**src/rtl/branch_pkg.sv**
```systemverilog
// Shared types and constants for branch resolution and the 2-bit predictor table.
package branch_pkg;

   localparam int unsigned BHT_ENTRIES_DEF = 16;
   localparam int unsigned CNT_W           = 32;

   typedef enum logic [1:0] {
      SNT = 2'b00,
      WNT = 2'b01,
      WT  = 2'b10,
      ST  = 2'b11
   } ctr_t;

   localparam logic [2:0] F3_BEQ  = 3'b000;
   localparam logic [2:0] F3_BNE  = 3'b001;
   localparam logic [2:0] F3_BLT  = 3'b100;
   localparam logic [2:0] F3_BGE  = 3'b101;
   localparam logic [2:0] F3_BLTU = 3'b110;
   localparam logic [2:0] F3_BGEU = 3'b111;

   // Condition evaluation from ALU flags; reserved codes resolve not-taken.
   function automatic logic branch_taken(input logic [2:0] f3, input logic zero,
                                         input logic lt, input logic ltu);
      case (f3)
         F3_BEQ:  return zero;
         F3_BNE:  return !zero;
         F3_BLT:  return lt;
         F3_BGE:  return !lt;
         F3_BLTU: return ltu;
         F3_BGEU: return !ltu;
         default: return 1'b0;
      endcase
   endfunction

endpackage

```
**src/rtl/satcount2.sv**
```systemverilog
// Two-bit saturating up/down counter next-state function.
module satcount2
   import branch_pkg::*;
(
   input  ctr_t state,
   input  logic taken,
   output ctr_t next
);

   always_comb begin
      next = state;
      case (state)
         SNT:     next = taken ? WNT : SNT;
         WNT:     next = taken ? WT  : SNT;
         WT:      next = taken ? ST  : WNT;
         ST:      next = taken ? ST  : WT;
         default: next = WNT;
      endcase
   end

endmodule

```
**src/rtl/branch_resolve.sv**
```systemverilog
// Execute-stage branch resolution with a bimodal 2-bit predictor table.
// Optional performance counters are enabled by defining BRANCH_STATS_EN.
module branch_resolve
   import branch_pkg::*;
#(
   parameter int unsigned BHT_ENTRIES = BHT_ENTRIES_DEF,
   parameter int unsigned IDX_W       = $clog2(BHT_ENTRIES)
)(
   input  logic             clk,
   input  logic             reset,
   input  logic [31:0]      pcf,
   output logic             predtakenf,
   input  logic [31:0]      pce,
   input  logic             branche,
   input  logic             jumpe,
   input  logic [2:0]       funct3e,
   input  logic             zeroe,
   input  logic             lte,
   input  logic             ltue,
   input  logic             predtakene,
   input  logic             stalle,
   output logic             pcsrce,
   output logic             mispredicte,
   output logic [CNT_W-1:0] brcount,
   output logic [CNT_W-1:0] mispcount
);

   ctr_t             bht [BHT_ENTRIES];
   logic [IDX_W-1:0] fidx;
   logic [IDX_W-1:0] eidx;
   logic [1:0]       fent;
   ctr_t             cur;
   ctr_t             nxt;
   logic             takene;
   logic             isbr;
   logic             upd;
   logic             unused_pc;

   assign fidx      = pcf[IDX_W+1:2];
   assign eidx      = pce[IDX_W+1:2];
   assign unused_pc = ^{pcf[31:IDX_W+2], pcf[1:0], pce[31:IDX_W+2], pce[1:0]};

   // A branch flagged together with a jump behaves purely as a jump.
   assign takene      = branch_taken(funct3e, zeroe, lte, ltue);
   assign isbr        = branche & !jumpe;
   assign upd         = isbr & !stalle;
   assign pcsrce      = jumpe | (isbr & takene);
   assign mispredicte = upd & (takene != predtakene);

   assign fent       = bht[fidx];
   assign predtakenf = fent[1];

   assign cur = bht[eidx];

   satcount2 u_sat (
      .state (cur),
      .taken (takene),
      .next  (nxt)
   );

   always_ff @(posedge clk or posedge reset) begin
      if (reset) begin
         for (int i = 0; i < int'(BHT_ENTRIES); i++) bht[i] <= WNT;
      end else if (upd) begin
         bht[eidx] <= nxt;
      end
   end

`ifdef BRANCH_STATS_EN
   always_ff @(posedge clk or posedge reset) begin
      if (reset) begin
         brcount   <= '0;
         mispcount <= '0;
      end else begin
         if (upd && (brcount != '1))           brcount   <= brcount + CNT_W'(1);
         if (mispredicte && (mispcount != '1)) mispcount <= mispcount + CNT_W'(1);
      end
   end
`else
   assign brcount   = '0;
   assign mispcount = '0;
`endif

endmodule

```
**config.mk**
```make
export PLATFORM = asap7
export DESIGN_NAME = branch_resolve
export DESIGN_NICKNAME = d
export VERILOG_FILES = /design/src/rtl/branch_pkg.sv /design/src/rtl/satcount2.sv /design/src/rtl/branch_resolve.sv
export SDC_FILE = /design/constraint.sdc
export NUM_CORES = 1
export LEC_CHECK = 0
export ABC_AREA = 1
export ABC_CLOCK_PERIOD_IN_PS = 430
export BUFFER_PORTS_ARGS = -buffer_cell BUFx4_ASAP7_75t_R
export CORE_UTILIZATION = 45
export CORNER = BC
export CTS_BUF_LIST = BUFx8_ASAP7_75t_R BUFx16f_ASAP7_75t_R
export CTS_CLUSTER_SIZE = 30
export DETAILED_ROUTE_END_ITERATION = 8
export PLACE_DENSITY = 0.81
export SYNTH_ARGS = -nofsm -noshare
export SYNTH_HDL_FRONTEND = slang
export SYNTH_HIERARCHICAL = 1
export SYNTH_MINIMUM_KEEP_SIZE = 0
export SYNTH_SLANG_ARGS = --single-unit
```
**constraint.sdc**
```tcl
# times in ps, capacitances in fF
create_clock -name clk -period 430 [get_ports clk]
set_input_delay 21.5 -clock clk [delete_from_list [all_inputs] [get_ports clk]]
set_output_delay 21.5 -clock clk [all_outputs]
set_load 1 [all_outputs]
```
**asap7_excerpts/config.mk**
```make
# Excerpt of asap7/config.mk
# The design's config.mk overrides what is set with ?=.
export DONT_USE_CELLS          = *x1p*_ASAP7* *xp*_ASAP7*
export DONT_USE_CELLS          += SDF* ICG*
export MIN_ROUTING_LAYER       ?= M2
export MIN_CLK_ROUTING_LAYER   ?= M4
export MAX_ROUTING_LAYER       ?= M7
```
**asap7_excerpts/tech.lef**
```lef
# Excerpt of asap7/lef/asap7_tech_1x_201209.lef
LAYER M1
  TYPE ROUTING ;
  DIRECTION VERTICAL ;
  PITCH 0.036 ;
  WIDTH 0.018 ;
END M1
LAYER M2
  TYPE ROUTING ;
  DIRECTION HORIZONTAL ;
  WIDTH 0.018 ;
  PITCH 0.045 0.036 ;
END M2
LAYER M3
  TYPE ROUTING ;
  DIRECTION VERTICAL ;
  PITCH 0.036 ;
  WIDTH 0.018 ;
END M3
LAYER M4
  TYPE ROUTING ;
  DIRECTION HORIZONTAL ;
  PITCH 0.048 ;
  WIDTH 0.024 ;
END M4
LAYER M5
  TYPE ROUTING ;
  DIRECTION VERTICAL ;
  PITCH 0.048 ;
  WIDTH 0.024 ;
END M5
LAYER M6
  TYPE ROUTING ;
  DIRECTION HORIZONTAL ;
  PITCH 0.064 ;
  WIDTH 0.032 ;
END M6
LAYER M7
  TYPE ROUTING ;
  DIRECTION VERTICAL ;
  PITCH 0.064 ;
  WIDTH 0.032 ;
  TYPE ROUTING ;
  DIRECTION VERTICAL ;
END M7
# Excerpt of asap7/lef/asap7sc7p5t_28_R_1x_220121a.lef
SITE asap7sc7p5t
  CLASS CORE ;
  SIZE 0.054 BY 0.270 ;
END asap7sc7p5t
```
**asap7_excerpts/setRC.tcl**
```tcl
# Excerpt of asap7/setRC.tcl
# kohm/um and fF/um, for estimates until the routed wires are extracted.
set_layer_rc -layer M2 -resistance 4.62311E-02 -capacitance 1.84542E-01
set_layer_rc -layer M3 -resistance 3.63251E-02 -capacitance 1.53955E-01
set_layer_rc -layer M4 -resistance 2.03083E-02 -capacitance 1.89434E-01
set_layer_rc -layer M5 -resistance 1.93005E-02 -capacitance 1.71593E-01
set_layer_rc -layer M6 -resistance 1.18619E-02 -capacitance 1.76146E-01
set_layer_rc -layer M7 -resistance 1.25311E-02 -capacitance 1.47030E-01
set_wire_rc -signal -resistance 3.23151E-02 -capacitance 1.73323E-01
set_wire_rc -clock -resistance 5.13971E-02 -capacitance 1.44549E-01
```
**asap7_excerpts/cells.lib**
```liberty
/* Excerpt of the cell library that the flow read, with its values unchanged. Cells: for some kinds
   of gate, the type with the most total area after synthesis of run 1. Some cells of the worst
   setup path after synthesis of run 1 are included. Delay tables are given for some arcs of that
   path, cut to the rows and columns near its slews and loads. The other tables are samples, cut to
   their first index points. All files have the units and conditions of the first. Other cells,
   attributes and tables are omitted. */
/* asap7/lib/NLDM/asap7sc7p5t_AO_RVT_FF_nldm_211120.lib.gz */
library (asap7sc7p5t_AO_RVT_FF_nldm_211120) {
  delay_model : table_lookup;
  capacitive_load_unit (1,ff);
  leakage_power_unit : "1pW";
  time_unit : "1ps";
  voltage_unit : "1V";
  nom_temperature : 0;
  nom_voltage : 0.77;
  operating_conditions (PVT_0P77V_0C) {
    process : 1;
    temperature : 0;
    voltage : 0.77;
  }
  lu_table_template (delay_template_7x7_x1) {
    variable_1 : input_net_transition;
    variable_2 : total_output_net_capacitance;
  }
  cell (AOI21x1_ASAP7_75t_R) {
    area : 0.11664;
    leakage_power () {
      value : 80.7926;
    }
    pin (Y) {
      direction : output;
      function : "(!A1 * !B) + (!A2 * !B)";
      timing () {
        related_pin : "A2";
        timing_sense : negative_unate;
        timing_type : combinational;
        cell_rise (delay_template_7x7_x1) {
          index_1 ("5, 10, 20, 40");
          index_2 ("0.72, 1.44, 2.88");
          values ( \
            "7.57595, 9.43794, 13.1391", \
            "8.77546, 10.6628, 14.3608", \
            "10.5845, 12.7651, 16.7629", \
            "13.1869, 15.8286, 20.4805" \
          );
        }
      }
    }
    pin (A1) {
      direction : input;
      capacitance : 1.23979;
    }
    pin (A2) {
      direction : input;
      capacitance : 1.08977;
    }
    pin (B) {
      direction : input;
      capacitance : 1.24162;
    }
  }
}
/* asap7/lib/NLDM/asap7sc7p5t_INVBUF_RVT_FF_nldm_220122.lib.gz */
library (asap7sc7p5t_INVBUF_RVT_FF_nldm_211120) {
  lu_table_template (delay_template_7x7_x1) {
    variable_1 : input_net_transition;
    variable_2 : total_output_net_capacitance;
  }
  cell (BUFx2_ASAP7_75t_R) {
    area : 0.0729;
    leakage_power () {
      value : 86.9786;
    }
    pin (Y) {
      direction : output;
      function : "A";
    }
    pin (A) {
      direction : input;
      capacitance : 0.577042;
    }
  }
  cell (BUFx6f_ASAP7_75t_R) {
    area : 0.1458;
    pin (Y) {
      direction : output;
      function : "A";
      timing () {
        related_pin : "A";
        timing_sense : positive_unate;
        timing_type : combinational;
        cell_rise (delay_template_7x7_x1) {
          index_1 ("5, 10, 20, 40, 80");
          index_2 ("2.88, 5.76, 11.52, 23.04");
          values ( \
            "11.1796, 12.8783, 15.8158, 21.211", \
            "12.7552, 14.4453, 17.3573, 22.7503", \
            "15.2904, 17.0001, 19.9247, 25.3504", \
            "18.7636, 20.5212, 23.5191, 28.9429", \
            "23.2679, 25.1298, 28.2278, 33.6601" \
          );
        }
      }
    }
    pin (A) {
      direction : input;
      capacitance : 1.33316;
    }
  }
}
/* asap7/lib/NLDM/asap7sc7p5t_SIMPLE_RVT_FF_nldm_211120.lib.gz */
library (asap7sc7p5t_SIMPLE_RVT_FF_nldm_250407) {
  lu_table_template (delay_template_7x7) {
    variable_1 : input_net_transition;
    variable_2 : total_output_net_capacitance;
  }
  power_lut_template (power_template_7x7) {
    variable_1 : input_transition_time;
    variable_2 : total_output_net_capacitance;
  }
  cell (NAND2x1_ASAP7_75t_R) {
    area : 0.08748;
    cell_leakage_power : 73.0228;
    leakage_power () {
      value : 73.0228;
    }
    pin (Y) {
      direction : output;
      function : "(!A) + (!B)";
      timing () {
        related_pin : "A";
        timing_sense : negative_unate;
        timing_type : combinational;
        cell_rise (delay_template_7x7) {
          index_1 ("10, 20");
          index_2 ("1.44, 2.88");
          values ( \
            "11.4082, 15.3268", \
            "14.6909, 18.764" \
          );
        }
      }
    }
    pin (A) {
      direction : input;
      capacitance : 1.07898;
    }
    pin (B) {
      direction : input;
      capacitance : 1.08055;
    }
  }
  cell (NOR2x1_ASAP7_75t_R) {
    area : 0.08748;
    cell_leakage_power : 45.8729;
    leakage_power () {
      value : 45.8729;
    }
    pin (Y) {
      direction : output;
      function : "(!A * !B)";
      timing () {
        related_pin : "B";
        timing_sense : negative_unate;
        timing_type : combinational;
        cell_fall (delay_template_7x7) {
          index_1 ("10, 20");
          index_2 ("1.44, 2.88");
          values ( \
            "9.07232, 12.5792", \
            "11.4265, 15.6103" \
          );
        }
      }
      internal_power () {
        related_pin : "B";
        rise_power (power_template_7x7) {
          index_1 ("5, 10");
          index_2 ("0.72, 1.44, 2.88");
          values ( \
            "0.582777, 0.596245, 0.607077", \
            "0.567803, 0.578972, 0.593691" \
          );
        }
      }
    }
    pin (A) {
      direction : input;
      capacitance : 1.08944;
    }
    pin (B) {
      direction : input;
      capacitance : 1.10419;
    }
  }
}
/* asap7/lib/NLDM/asap7sc7p5t_SEQ_RVT_FF_nldm_220123.lib */
library (asap7sc7p5t_SEQ_RVT_FF_nldm_220123) {
  power_lut_template (passive_power_template_7x1) {
    variable_1 : input_transition_time;
  }
  cell (DFFASRHQNx1_ASAP7_75t_R) {
    area : 0.37908;
    leakage_power () {
      value : 190.671;
    }
    pin (QN) {
      direction : output;
      function : "IQN";
    }
    pin (CLK) {
      direction : input;
      capacitance : 0.503152;
      internal_power () {
        when : "(!D * !RESETN * !SETN * !QN)";
        rise_power (passive_power_template_7x1) {
          index_1 ("5, 10");
          values ( \
            "0.3345, 0.32966" \
          );
        }
      }
    }
    pin (D) {
      direction : input;
      capacitance : 0.623429;
    }
    pin (RESETN) {
      direction : input;
      capacitance : 0.802909;
    }
    pin (SETN) {
      direction : input;
      capacitance : 1.16446;
    }
    ff (IQN,IQNN) {
      clear : "!SETN";
      clocked_on : "CLK";
      next_state : "!D";
      preset : "!RESETN";
    }
  }
}
```
# Cells and area after synthesis of run 1, for the excerpt's cell types
# synth_cells_by_type
cell_type	n	total_area_um2
DFFASRHQNx1	32	12.131
NOR2x1	55	4.811
BUFx2	64	4.666
AOI21x1	38	4.432
NAND2x1	27	2.362
BUFx6f	7	1.021
types not in the excerpt (17)	127	12.743
all cells	350	42.165

# Cell delays on the worst setup path before layout of run 1
# OpenSTA, ideal clock, no wires.
# synth_launch
path_type	input -> register
input_arrival_ps	21.5
# synth_arcs
cell_type	arc	edge_in_out	input_slew_ps	fanout	output_load_fF	arc_delay_ps	out_arrival_ps
BUFx6f	A->Y	rise->rise	0.0	4	5.22	11.0	32.5
AND2x2	B->Y	rise->rise	8.5	1	1.33	15.4	47.9
BUFx6f	A->Y	rise->rise	8.1	9	12.19	17.1	65.0
AOI22x1	A1->Y	rise->fall	15.6	1	1.09	8.4	73.4
AOI21x1	A2->Y	fall->rise	18.9	1	1.05	11.4	84.8
NOR2x1	A->Y	rise->fall	14.5	1	1.05	10.4	95.2
NAND2x1	A->Y	fall->rise	11.4	2	2.18	13.9	109.1
NOR2x1	B->Y	rise->fall	18.7	2	2.32	13.6	122.7
AOI21x1	B->Y	fall->rise	20.8	4	4.12	21.3	144.0
BUFx6f	A->Y	rise->rise	30.8	10	10.53	21.4	165.4
NOR2x1	A->Y	rise->fall	14.5	1	1.10	10.6	176.0
NOR2x1	B->Y	fall->rise	11.6	1	0.62	7.3	183.3
# synth_path_end
t_arrival_ps	183.3
t_required_ps	415.1
path_slack_ps	231.8

==> results of run 1 <==
-- kinds of logic after synthesis --
logic type | Yosys count | synth area share [%]
xor gates and xnor gates | 1 | 0.380
AOI/OAI and AO/OA | 81 | 22.8
and+or+nand+nor | 108 | 25.8
buffers and inverters | 126 | 22.1
DFF | 32 | 28.8
other | 2 | 0.207
-- metrics by stage --
step	util, %	setup WS (ps)	power [mW]
floorplan	-	232	0.255
global placement	47.9	140	0.251
detailed placement	47.9	139	0.253
CTS	49.2	175	0.364
global route	49.2	164	0.376
finish	49.2	173	0.362
-- per-layer routing --
| layer | vias up | part of all wire, % | global-route usage [%] |
|---|---|---|---|
| M4 | 41 | 14 | 2.69 |
| M3 | 171 | 46 | 11.4 |
| M1 | 1018 | - | - |
| M2 | 1316 | 34 | 13.3 |
| M7 | - | 0 | 0 |
| M5 | 0 | 5.4 | 2.42 |
| M6 | 0 | 0 | 0 |
-- critical path: stages --
cell	delay, ps
BUFx4	19
INVx3	8
AND2x2	50
AOI22x1	14
AOI21x1	13
NOR2x1	11
NAND2x1	15
NOR2x1	14
AOI21x1	51
INVx1	36
OAI21x1	17
-- report_power, final --
part           total, mW  switching, mW  internal (mW)
Sequential         0.120        0.00756          0.113
Combinational      0.131         0.0892         0.0419
Clock              0.111         0.0378         0.0732
Total              0.362          0.135          0.228
-- how the worst max path moves through the flow --
stage / start / endpoint / slack [ps]
finish: pce[3] / bht[6] / 173
floorplan: pce[2] / bht[10] / 232
global placement: pce[3] / bht[0] / 140
global route: pce[3] / bht[2] / 164
detailed placement: pce[3] / bht[0] / 139
CTS: pce[3] / bht[0] / 175
-- final cells by class --
class | count | area share (%)
multi-input combinational | 190 | 46.2
tap | 70 | 4.57
sequential | 32 | 27.1
clock buffer | 7 | 2.74
timing repair buffer | 22 | 5.02
inverter | 49 | 4.96
tie | 96 | 9.39
-- cells in the mapped netlist (4+ instances only) --
| master | count |
|---|---|
| AND3x4 | 4 |
| NOR2x1 | 55 |
| DFFASRHQNx1 | 32 |
| AOI21x1 | 38 |
| AND2x2 | 6 |
| OA21x2 | 6 |
| AO21x1 | 7 |
| OAI21x1 | 14 |
| NAND2x2 | 13 |
| NAND2x1 | 27 |
| AOI22x1 | 16 |
| BUFx12f | 5 |
| INVx1 | 46 |
| BUFx2 | 64 |
| BUFx6f | 7 |
==> PnR_summary.wiki, run 1 <==
{| class="wikitable"
! Metric !! Value
|-
| Status || finished clean
|-
| Maxcap violations || 0
|-
| Clock tree from TritonCTS || built
|-
| Routed WL || 663 microns
|-
| Antenna diode instance count || 0
|-
| Setup TNS || 0 ps
|-
| RSZ-0062 raised after global routing || false
|-
| Routed wire length per instance || 1.42 microns
|-
| Clk root buf || BUFx8
|-
| DRC Markers || 0
|-
| Number of standard cells in the layout, taps in and fillers out || 466
|-
| Total number of vias || 2546
|-
| Number of flip-flops and latches in the synthesized netlist || 32
|-
| Worst Hold Path EP || bht[13]
|-
| Hold buffers post-CTS || 0
|-
| Growth of design area from synthesis to finish || 6.02%
|-
| Initial DRC Count || 33
|-
| Cell area after placement || 43.5 sq um
|-
| First-pass GRT wire length || 1090 microns
|-
| Maximum fanout along the worst path || 18
|-
| Warnings from Yosys || 33
|-
| Share of cells above drive strength 1 || 16.2%
|-
| Largest area contributor in the netlist || DFFASRHQNx1
|-
| Routed length on M4 || 92 microns
|-
| Most flops, register || bht
|-
| Placed Instances || 459
|-
| Row count || 35
|-
| Final Net Count || 472
|-
| Largest registers in the final layout || bht x32
|-
| Pin count of the biggest net entering global routing || 33
|-
| Input/output buffers || 22
|-
| Hold slack final || 39.5 ps
|-
| Count of instances resized after the clock tree is built || 0
|-
| Slew at the pin closest to its max-slew limit || 237 ps
|-
| Post-route fraction of the period consumed by the critical path || 59.7%
|-
| Type of destination of the critical path || flop
|-
| Die width || 11.7 microns
|-
| All-layer global routing usage || 6.06%
|-
| Clock Latency Late Sink || 35 ps
|-
| Number of primary I/O pins || 143
|-
| IR drop worst, VDD || 0.00206 V
|-
| Leakage Power || 20.9 nW
|-
| Post-synthesis area per instance || 0.120 sq um
|-
| Register cell area after layout || 12.1 sq um
|-
| Placer congestion estimate || 0.578
|-
| Reg2reg start || bht[13]
|-
| Worst path arrival time || 277 ps
|-
| Leading cell types in the layout, fill and taps excluded || 64 x TIELOx1, 55 x NOR2x1, 46 x INVx1, 38 x AOI21x1
|-
| Inserted Clock Buffers || 5
|-
| Clock period minus worst slack || 257 ps
|-
| Multi-input combinational cell area || 20.6 sq um
|-
| Post-Layout Inst Area || 44.7 sq um
|-
| Placeable Area || 90.8 sq um
|-
| Routed vias/inst || 5.46
|-
| Final Max Slew Viols || 0
|-
| Max_slew headroom || 26.0%
|-
| M2 WL || 228 microns
|-
| Critical path class || primary input to flop
|-
| HPWL Detailed || 546 microns
|-
| Hold path start || pce[5]
|-
| Fraction of synthesized cell area taken by the top area cell type || 28.8%
|-
| Wire length on M3 || 306 microns
|-
| Worst setup SP type || primary input
|-
| Grt total ovfl || 0
|-
| Class of the worst hold path || primary input to flop
|-
| Unique cell type count in the Yosys netlist || 23
|-
| Endpoints failing setup || 0
|-
| Fill cells || 492
|-
| Async S/R FF share, synth || 100%
|-
| Register-to-register setup slack || 183 ps
|-
| Worst R2R End || bht[6]
|-
| Peak clock frequency supported by timing || 3900 MHz
|-
| Setup fix buffers added after clock tree synthesis || 0
|-
| Number of hold violations in the final report || 0
|-
| Main area contributors after synthesis || DFFASRHQNx1 29%, NOR2x1 11%, BUFx2 11%
|-
| Critical path required time || 450 ps
|-
| Number of cells traversed by the worst register-to-register path || 9
|-
| Die area || 136 sq um
|-
| Number of cells on the worst hold path || 4
|-
| Sequential element share of the synthesized area || 28.8%
|-
| Top_reg_cell synth || DFFASRHQNx1
|-
| Max clock buf depth || 2
|-
| Clock transition at the register clock pins on the worst setup and hold paths after CTS || 11 ps
|-
| Number of standard cells after synthesis || 350
|-
| Effective utilization at floorplan || 46.4%
|-
| Vias in the first global route || 2487
|-
| Number of flip-flops under the largest register name || 32
|-
| Number of optimization iterations in the first detailed-route pass || 2
|-
| Clock skew after layout || 1.45 ps
|-
| Final ANT Viol Nets || 0
|-
| Count of clock tree sinks || 32
|-
| H-Tree Depth || 2
|-
| Synthesized area || 42.2 sq um
|-
| Leading cell type in the layout, fill and taps excluded || TIELOx1
|-
| Chip Height || 11.7 microns
|-
| Areal power density over the cells || 8110 mW/mm^2
|}
No activity file was read; power rests on OpenSTA's default activity.
==> inputs of run 2 (changes only) <==
- ABC_AREA: 1 -> 0
- ABC_CLOCK_PERIOD_IN_PS: 430 -> 240
- PLACE_DENSITY: 0.81 -> 0.83
- clock period: 430 -> 240 ps (I/O delays scaled with it)
==> run 2 against run 1 <==
Compared with the run above:
- sequential share of layout area increased by 2.4 points
- die area down 8.9%
- clock skew up 0.35 ps
- sequential cell count did not move
- count of clock-buffer cells in the layout is 2 lower
- non-clock buffer count is 7 higher
- final area decreased by 8.1%
- combinational power is 77% higher
- cell count is 4.5% lower
- first-iteration DRC count rose by 100%
- largest cell class unchanged
- largest power group is now sequential cells
==> PnR_summary.wiki, run 2 <==
{| class="wikitable"
! Metric !! Value
|-
| Number of cells traversed by the worst register-to-register path || 7
|-
| Wire length on M3 || 333 microns
|-
| Number of standard cells after synthesis || 329
|-
| Antenna diode instance count || 0
|-
| Combinational power share || 35.8%
|-
| Die width || 11.1 microns
|-
| Clock transition at the register clock pins on the worst setup and hold paths after CTS || 11 ps
|-
| Sequential element share of the synthesized area || 32.2%
|-
| Inserted Clock Buffers || 5
|-
| Areal power density over the cells || 15800 mW/mm^2
|-
| Worst setup SP type || flop
|-
| Setup TNS || 0 ps
|-
| Net load switching power || 0.210 mW
|-
| Switching Share || 32.4%
|-
| Cell area after placement || 39.9 sq um
|-
| All-layer global routing usage || 7.08%
|-
| Top_reg_cell synth || DFFASRHQNx1
|-
| Growth of design area from synthesis to finish || 9.06%
|-
| Setup fix buffers added after clock tree synthesis || 0
|-
| Number of standard cells in the layout, taps in and fillers out || 445
|-
| Clock period minus worst slack || 223 ps
|-
| Clock Latency Late Sink || 36 ps
|-
| Post-placement worst setup slack || 11.3 ps
|-
| Fill cells || 434
|-
| Final setup slack of the worst path || 16.8 ps
|-
| Maxcap violations || 0
|-
| Largest registers in the final layout || bht x32
|-
| DRC Markers || 0
|-
| Initial DRC Count || 66
|-
| Number of flip-flops under the largest register name || 32
|-
| Share of power burned in registers || 38.7%
|-
| Main area contributors after synthesis || DFFASRHQNx1 32%, BUFx2 13%, OA21x2 8.7%
|-
| Max clock buf depth || 2
|-
| Peak clock frequency supported by timing || 4480 MHz
|-
| Leading cell type in the layout, fill and taps excluded || TIELOx1
|-
| Chip Height || 11.1 microns
|-
| Final Max Slew Viols || 0
|-
| Worst path arrival time || 254 ps
|-
| Power Internal || 0.438 mW
|-
| First-pass GRT wire length || 1150 microns
|-
| Reg2reg start || bht[9]
|-
| Leakage Power || 19.8 nW
|-
| Number of hold violations in the final report || 0
|-
| Pin count of the biggest net entering global routing || 40
|-
| H-Tree Depth || 2
|-
| Total number of vias || 2689
|-
| Proportion of power drawn by the clock network || 25.5%
|-
| Routed length on M4 || 107 microns
|-
| Effective utilization at floorplan || 46.6%
|-
| Unique cell type count in the Yosys netlist || 28
|-
| Die area || 124 sq um
|-
| Number of flip-flops and latches in the synthesized netlist || 32
|-
| Vias in the first global route || 2581
|-
| Endpoints failing setup || 0
|-
| Most numerous cell in the Yosys netlist || BUFx2
|-
| Synthesized area || 37.7 sq um
|-
| Async S/R FF share, synth || 100%
|-
| Clock skew after layout || 1.80 ps
|-
| Routed wire length per instance || 1.61 microns
|-
| RSZ-0062 raised after global routing || false
|-
| Most flops, register || bht
|-
| Final Net Count || 455
|-
| Status || finished clean
|-
| Post-synthesis area per instance || 0.114 sq um
|-
| Routed vias/inst || 6.04
|-
| Routed WL || 716 microns
|-
| Count of clock tree sinks || 32
|-
| Post-route fraction of the period consumed by the critical path || 93.0%
|-
| M2 WL || 237 microns
|-
| Top post-synthesis cells by count || 67 x BUFx2, 43 x INVx1, 36 x NAND2x1, 32 x DFFASRHQNx1, 32 x OA21x2
|-
| Placer congestion estimate || 0.561
|-
| Leading cell types in the layout, fill and taps excluded || 64 x TIELOx1, 44 x INVx1, 36 x NAND2x1
|-
| Number of primary I/O pins || 143
|-
| Critical path required time || 271 ps
|-
| IR drop worst, VDD || 0.00347 V
|-
| Row count || 33
|-
| Largest area contributor in the netlist || DFFASRHQNx1
|-
| Grt total ovfl || 0
|-
| Register-to-register setup slack || 17 ps
|-
| Maximum fanout along the worst path || 12
|-
| Fraction of synthesized cell area taken by the top area cell type || 32.2%
|-
| Warnings from Yosys || 33
|-
| Placeable Area || 80.8 sq um
|-
| Number of optimization iterations in the first detailed-route pass || 3
|-
| Critical path class || flop to flop
|-
| Clk root buf || BUFx8
|-
| Post-Layout Inst Area || 41.1 sq um
|-
| Final ANT Viol Nets || 0
|-
| Class of the worst hold path || primary input to asynchronous set/reset pin
|-
| Slew at the pin closest to its max-slew limit || 80.2 ps
|-
| Share of cells above drive strength 1 || 27.7%
|-
| Placed Instances || 436
|-
| Core occupancy in the finished layout || 50.8%
|-
| Clock tree from TritonCTS || built
|-
| Type of destination of the critical path || flop
|-
| Worst R2R End || bht[10]
|-
| Max_slew headroom || 74.9%
|-
| Input/output buffers || 22
|-
| HPWL Detailed || 556 microns
|}
==> run 2: cell count changes after synthesis, moves of 11 or more <==
cell	previous run	this run
AO21x1	7	18
AOI21x1	38	0
AOI22x1	16	0
NAND2x2	13	0
NOR2x1	55	7
OA211x2	0	24
OA21x2	6	32
OR3x1	0	16
==> run 2: cell type report <==
class                           instances  area, sq um  share of cell area, %
Multi-Input combinational cell        170         16.9                   41.2
Timing Repair Buffer                   29         2.89                   7.03
Clock buffer                            5        0.875                   2.13
Inverter                               45         2.03                   4.93
Tie cell                               96         4.20                   10.2
Sequential cell                        32         12.1                   29.5
Tap cell                               66         1.92                   4.69
Clock inverter                          2        0.102                  0.248
==> run 2: stage by stage <==
step / hold slack (ps) / power (mW)
final: 4.04 / 0.649
after global routing: 4.70 / 0.670
after CTS: 4.55 / 0.648
after detailed placement: 23.8 / 0.483
after global placement: 23.4 / 0.480
after floorplan: 33.2 / 0.472
==> run 2: layer usage <==
metal	part of all wire (%)	GRT usage (%)	vias up
M3	47	13.4	223
M6	0	0	0
M4	15	3.00	49
M1	-	-	1028
M5	5.2	2.99	0
M2	33	15.5	1389
M7	0	0	-
==> run 2: logic make-up after synthesis <==
logic type | Yosys count | share of synthesized area (%)
buffers and inverters | 125 | 22.6
and+or+nand+nor | 87 | 21.4
AOI/OAI and AO/OA | 78 | 21.5
DFF | 32 | 32.2
xor gates and xnor gates | 3 | 1.28
adders and majority gates | 2 | 0.697
other | 2 | 0.232
==> run 2: worst max-delay path, cell delays in order (launching register included) <==
cell,delay [ps]
DFFASRHQNx1,52
NAND2x1,8
OA211x2,27
OR4x1,27
AND4x1,18
MAJx2,34
OR3x4,38
OA21x2,14
==> run 2: worst max path at each step <==
stage / startpoint / endpoint / slack, ps / cells past startpoint
3_5_place_dp: pce[3] / bht[10] / 11 / 8
3_3_place_gp: pce[3] / bht[10] / 13 / 8
4_1_cts: bht[9] / bht[10] / 17 / 7
6_report: bht[9] / bht[10] / 17 / 7
5_1_grt: bht[9] / bht[10] / 12 / 7
2_1_floorplan: bht[24] / bht[0] / 38 / 8
==> run 2: power by group through the flow <==
stage / combinational [mW] / clock, mW / sequential (mW)
after floorplan: 0.221 / 0 / 0.251
after global placement: 0.226 / 0 / 0.254
after detailed placement: 0.229 / 0 / 0.254
after CTS: 0.231 / 0.166 / 0.251
after global routing: 0.244 / 0.172 / 0.253
final: 0.232 / 0.165 / 0.251
==> run 2: repair_timing <==
item	CTS	global route
hold buffers	2	0
gates resized for setup	0	0
hold endpoints to repair	1	0
==> inputs of run 3 (changes only) <==
--- a/config.mk
+++ b/config.mk
@@ -15,2 +15,3 @@
 export DETAILED_ROUTE_END_ITERATION = 8
+export HOLD_SLACK_MARGIN = 6.0
 export PLACE_DENSITY = 0.83
==> constraint.sdc (replaced) <==
# times in ps, capacitances in fF
create_clock -name clk -period 240 [get_ports clk]
set_input_delay 36 -clock clk [delete_from_list [all_inputs] [get_ports clk]]
set_output_delay 36 -clock clk [all_outputs]
set_load 1 [all_outputs]
==> run 3 against run 2 <==
Compared with the run above:
- clock power grew 15%
- setup slack lost 2.1 ps
- largest power group unchanged
- critical path depth shrank 1
- sequential share of layout area shrank 0.53 points
- sequential cell count is the same
- first-iteration DRC count shrank 44%
==> PnR_summary.wiki, run 3 (synthesized netlist as in run 2, its figures left out) <==
{| class="wikitable"
! Metric !! Value
|-
| Status || finished clean
|-
| Chip Height || 11.1 microns
|-
| First-pass GRT wire length || 1130 microns
|-
| Number of optimization iterations in the first detailed-route pass || 4
|-
| Peak clock frequency supported by timing || 4440 MHz
|-
| Worst path arrival time || 189 ps
|-
| M2 layer usage reported by global route || 13.9%
|-
| Areal power density over the cells || 16200 mW/mm^2
|-
| HPWL Detailed || 563 microns
|-
| Crit path buffers/inverters || 2
|-
| Final Net Count || 459
|-
| Total number of vias || 2740
|-
| IR drop worst, VDD || 0.00424 V
|-
| Endpoints failing setup || 0
|-
| Post-route fraction of the period consumed by the critical path || 93.9%
|-
| Leading cell type in the layout, fill and taps excluded || TIELOx1
|-
| Largest registers in the final layout || bht x32
|-
| Input/output buffers || 22
|-
| Routed vias/inst || 6.09
|-
| Grt total ovfl || 0
|-
| Placer congestion estimate || 0.570
|-
| Fraction of M3 tracks used by global routing || 14.4%
|-
| Cell type of the slowest stage on the worst timing path || DFFASRHQNx1
|-
| Clock transition at the register clock pins on the worst setup and hold paths after CTS || 11 ps
|-
| Worst setup SP type || flop
|-
| Leakage Power || 20.5 nW
|-
| Number of flip-flops under the largest register name || 32
|-
| Placeable Area || 80.8 sq um
|-
| Die width || 11.1 microns
|-
| Highest-utilization routing layer at the global route stage || M3
|-
| Growth of design area from synthesis to finish || 11.0%
|-
| Number of hold violations in the final report || 0
|-
| Clk root buf || BUFx8
|-
| Critical path required time || 204 ps
|-
| Vias in the first global route || 2634
|-
| Pin count of the biggest net entering global routing || 33
|-
| Setup TNS || 0 ps
|-
| Clock Latency Late Sink || 36 ps
|-
| Count of instances resized after the clock tree is built || 0
|-
| M4 usage || 3.53%
|-
| Hold buffers post-CTS || 0
|-
| Setup fix buffers added after clock tree synthesis || 0
|-
| Count of clock tree sinks || 32
|-
| Sequence of cells on the critical path || BUFx3, NAND2x1, OA211x2, OR4x1, AND4x1, BUFx4
|-
| Final Max Slew Viols || 0
|-
| Clock period minus worst slack || 225 ps
|-
| Cell type group with the largest total delay on the critical path || simple AND/OR/NAND/NOR gates
|-
| H-Tree Depth || 2
|-
| DRC Markers || 0
|-
| Final ANT Viol Nets || 0
|-
| Class of the worst hold path || primary input to asynchronous set/reset pin
|-
| RSZ-0062 raised after global routing || false
|-
| Clock tree from TritonCTS || built
|-
| Critical path class || flop to primary output
|-
| Slew at the pin closest to its max-slew limit || 79.7 ps
|-
| Max clock buf depth || 2
|-
| Maximum fanout along the worst path || 2
|-
| Type of destination of the critical path || primary output
|-
| Maxcap violations || 0
|-
| All-layer global routing usage || 7.05%
|-
| Initial DRC Count || 37
|-
| Clock skew after layout || 1.81 ps
|-
| Effective utilization at floorplan || 46.6%
|-
| Antenna diode instance count || 0
|-
| Leading cell types in the layout, fill and taps excluded || 64 x TIELOx1, 43 x INVx1, 36 x NAND2x1
|-
| Overall power of the completed layout || 0.679 mW
|-
| Inserted Clock Buffers || 5
|-
| Largest stage delay on the critical path || 44 ps
|-
| Max_slew headroom || 75.1%
|-
| Die area || 124 sq um
|-
| Routed wire length per instance || 1.60 microns
|-
| Most flops, register || bht
|-
| Routed WL || 722 microns
|-
| Share of cells above drive strength 1 || 28.9%
|-
| Number of primary I/O pins || 143
|-
| Row count || 33
|}
==> run 3: tightest hold or removal path, stage by stage <==
cell and delay [ps]:
BUFx4 15, INVx1 7, BUFx6f 23
==> run 3: worst paths after layout <==
path	from	to	slack, ps	cells past startpoint
min reg2reg	bht[31]	bht[31]	48	2
max	bht[25]	predtakenf	15	6
max in group asynchronous	reset	bht[30]	182	3
max reg2reg	bht[9]	bht[10]	24	7
min in group clk	bht[31]	bht[31]	48	2
min	reset	bht[7]	25	3
==> run 3: layout make-up <==
| class | count | area [sq um] |
|---|---|---|
| clock buffers | 6 | 1.05 |
| clock inverters | 2 | 0.117 |
| fillers | 424 | 39.0 |
| inverters | 45 | 2.03 |
| multi-input cells | 170 | 16.9 |
| flip-flops and latches | 32 | 12.1 |
| well taps | 66 | 1.92 |
| tie cells | 96 | 4.20 |
| repair buffers | 33 | 3.44 |
==> run 3: per-stage QoR <==
| step | setup WS (ps) | cell area (sq um) | hold slack (ps) | instances | utilization (%) |
|---|---|---|---|---|---|
| 5_1_grt | 12.4 | 41.8 | 25.6 | 450 | 51.7 |
| 6_report | 14.7 | 41.8 | 25.4 | 450 | 51.7 |
| 2_1_floorplan | 22.0 | 41.8 | 46.9 | 423 | - |
| 3_5_place_dp | 0.267 | 40.6 | 48.2 | 442 | 50.3 |
| 3_3_place_gp | 0.898 | 40.6 | 48.2 | 442 | 50.3 |
| 4_1_cts | 14.8 | 41.8 | 26.4 | 450 | 51.7 |
==> run 3: routing by layer <==
metal / up-vias / part of all wire [%] / wire length, microns
M7: - / 0 / 0
M6: 0 / 0 / 0
M5: 0 / 4.2 / 30
M4: 42 / 14 / 104
M3: 213 / 48 / 350
M2: 1448 / 33 / 236
M1: 1037 / - / -
==> run 3: power by group <==
group,switching [mW],internal (mW),total (mW)
registers,0.0291,0.222,0.251
clock network,0.0740,0.115,0.189
logic,0.114,0.125,0.238
total,0.217,0.462,0.679
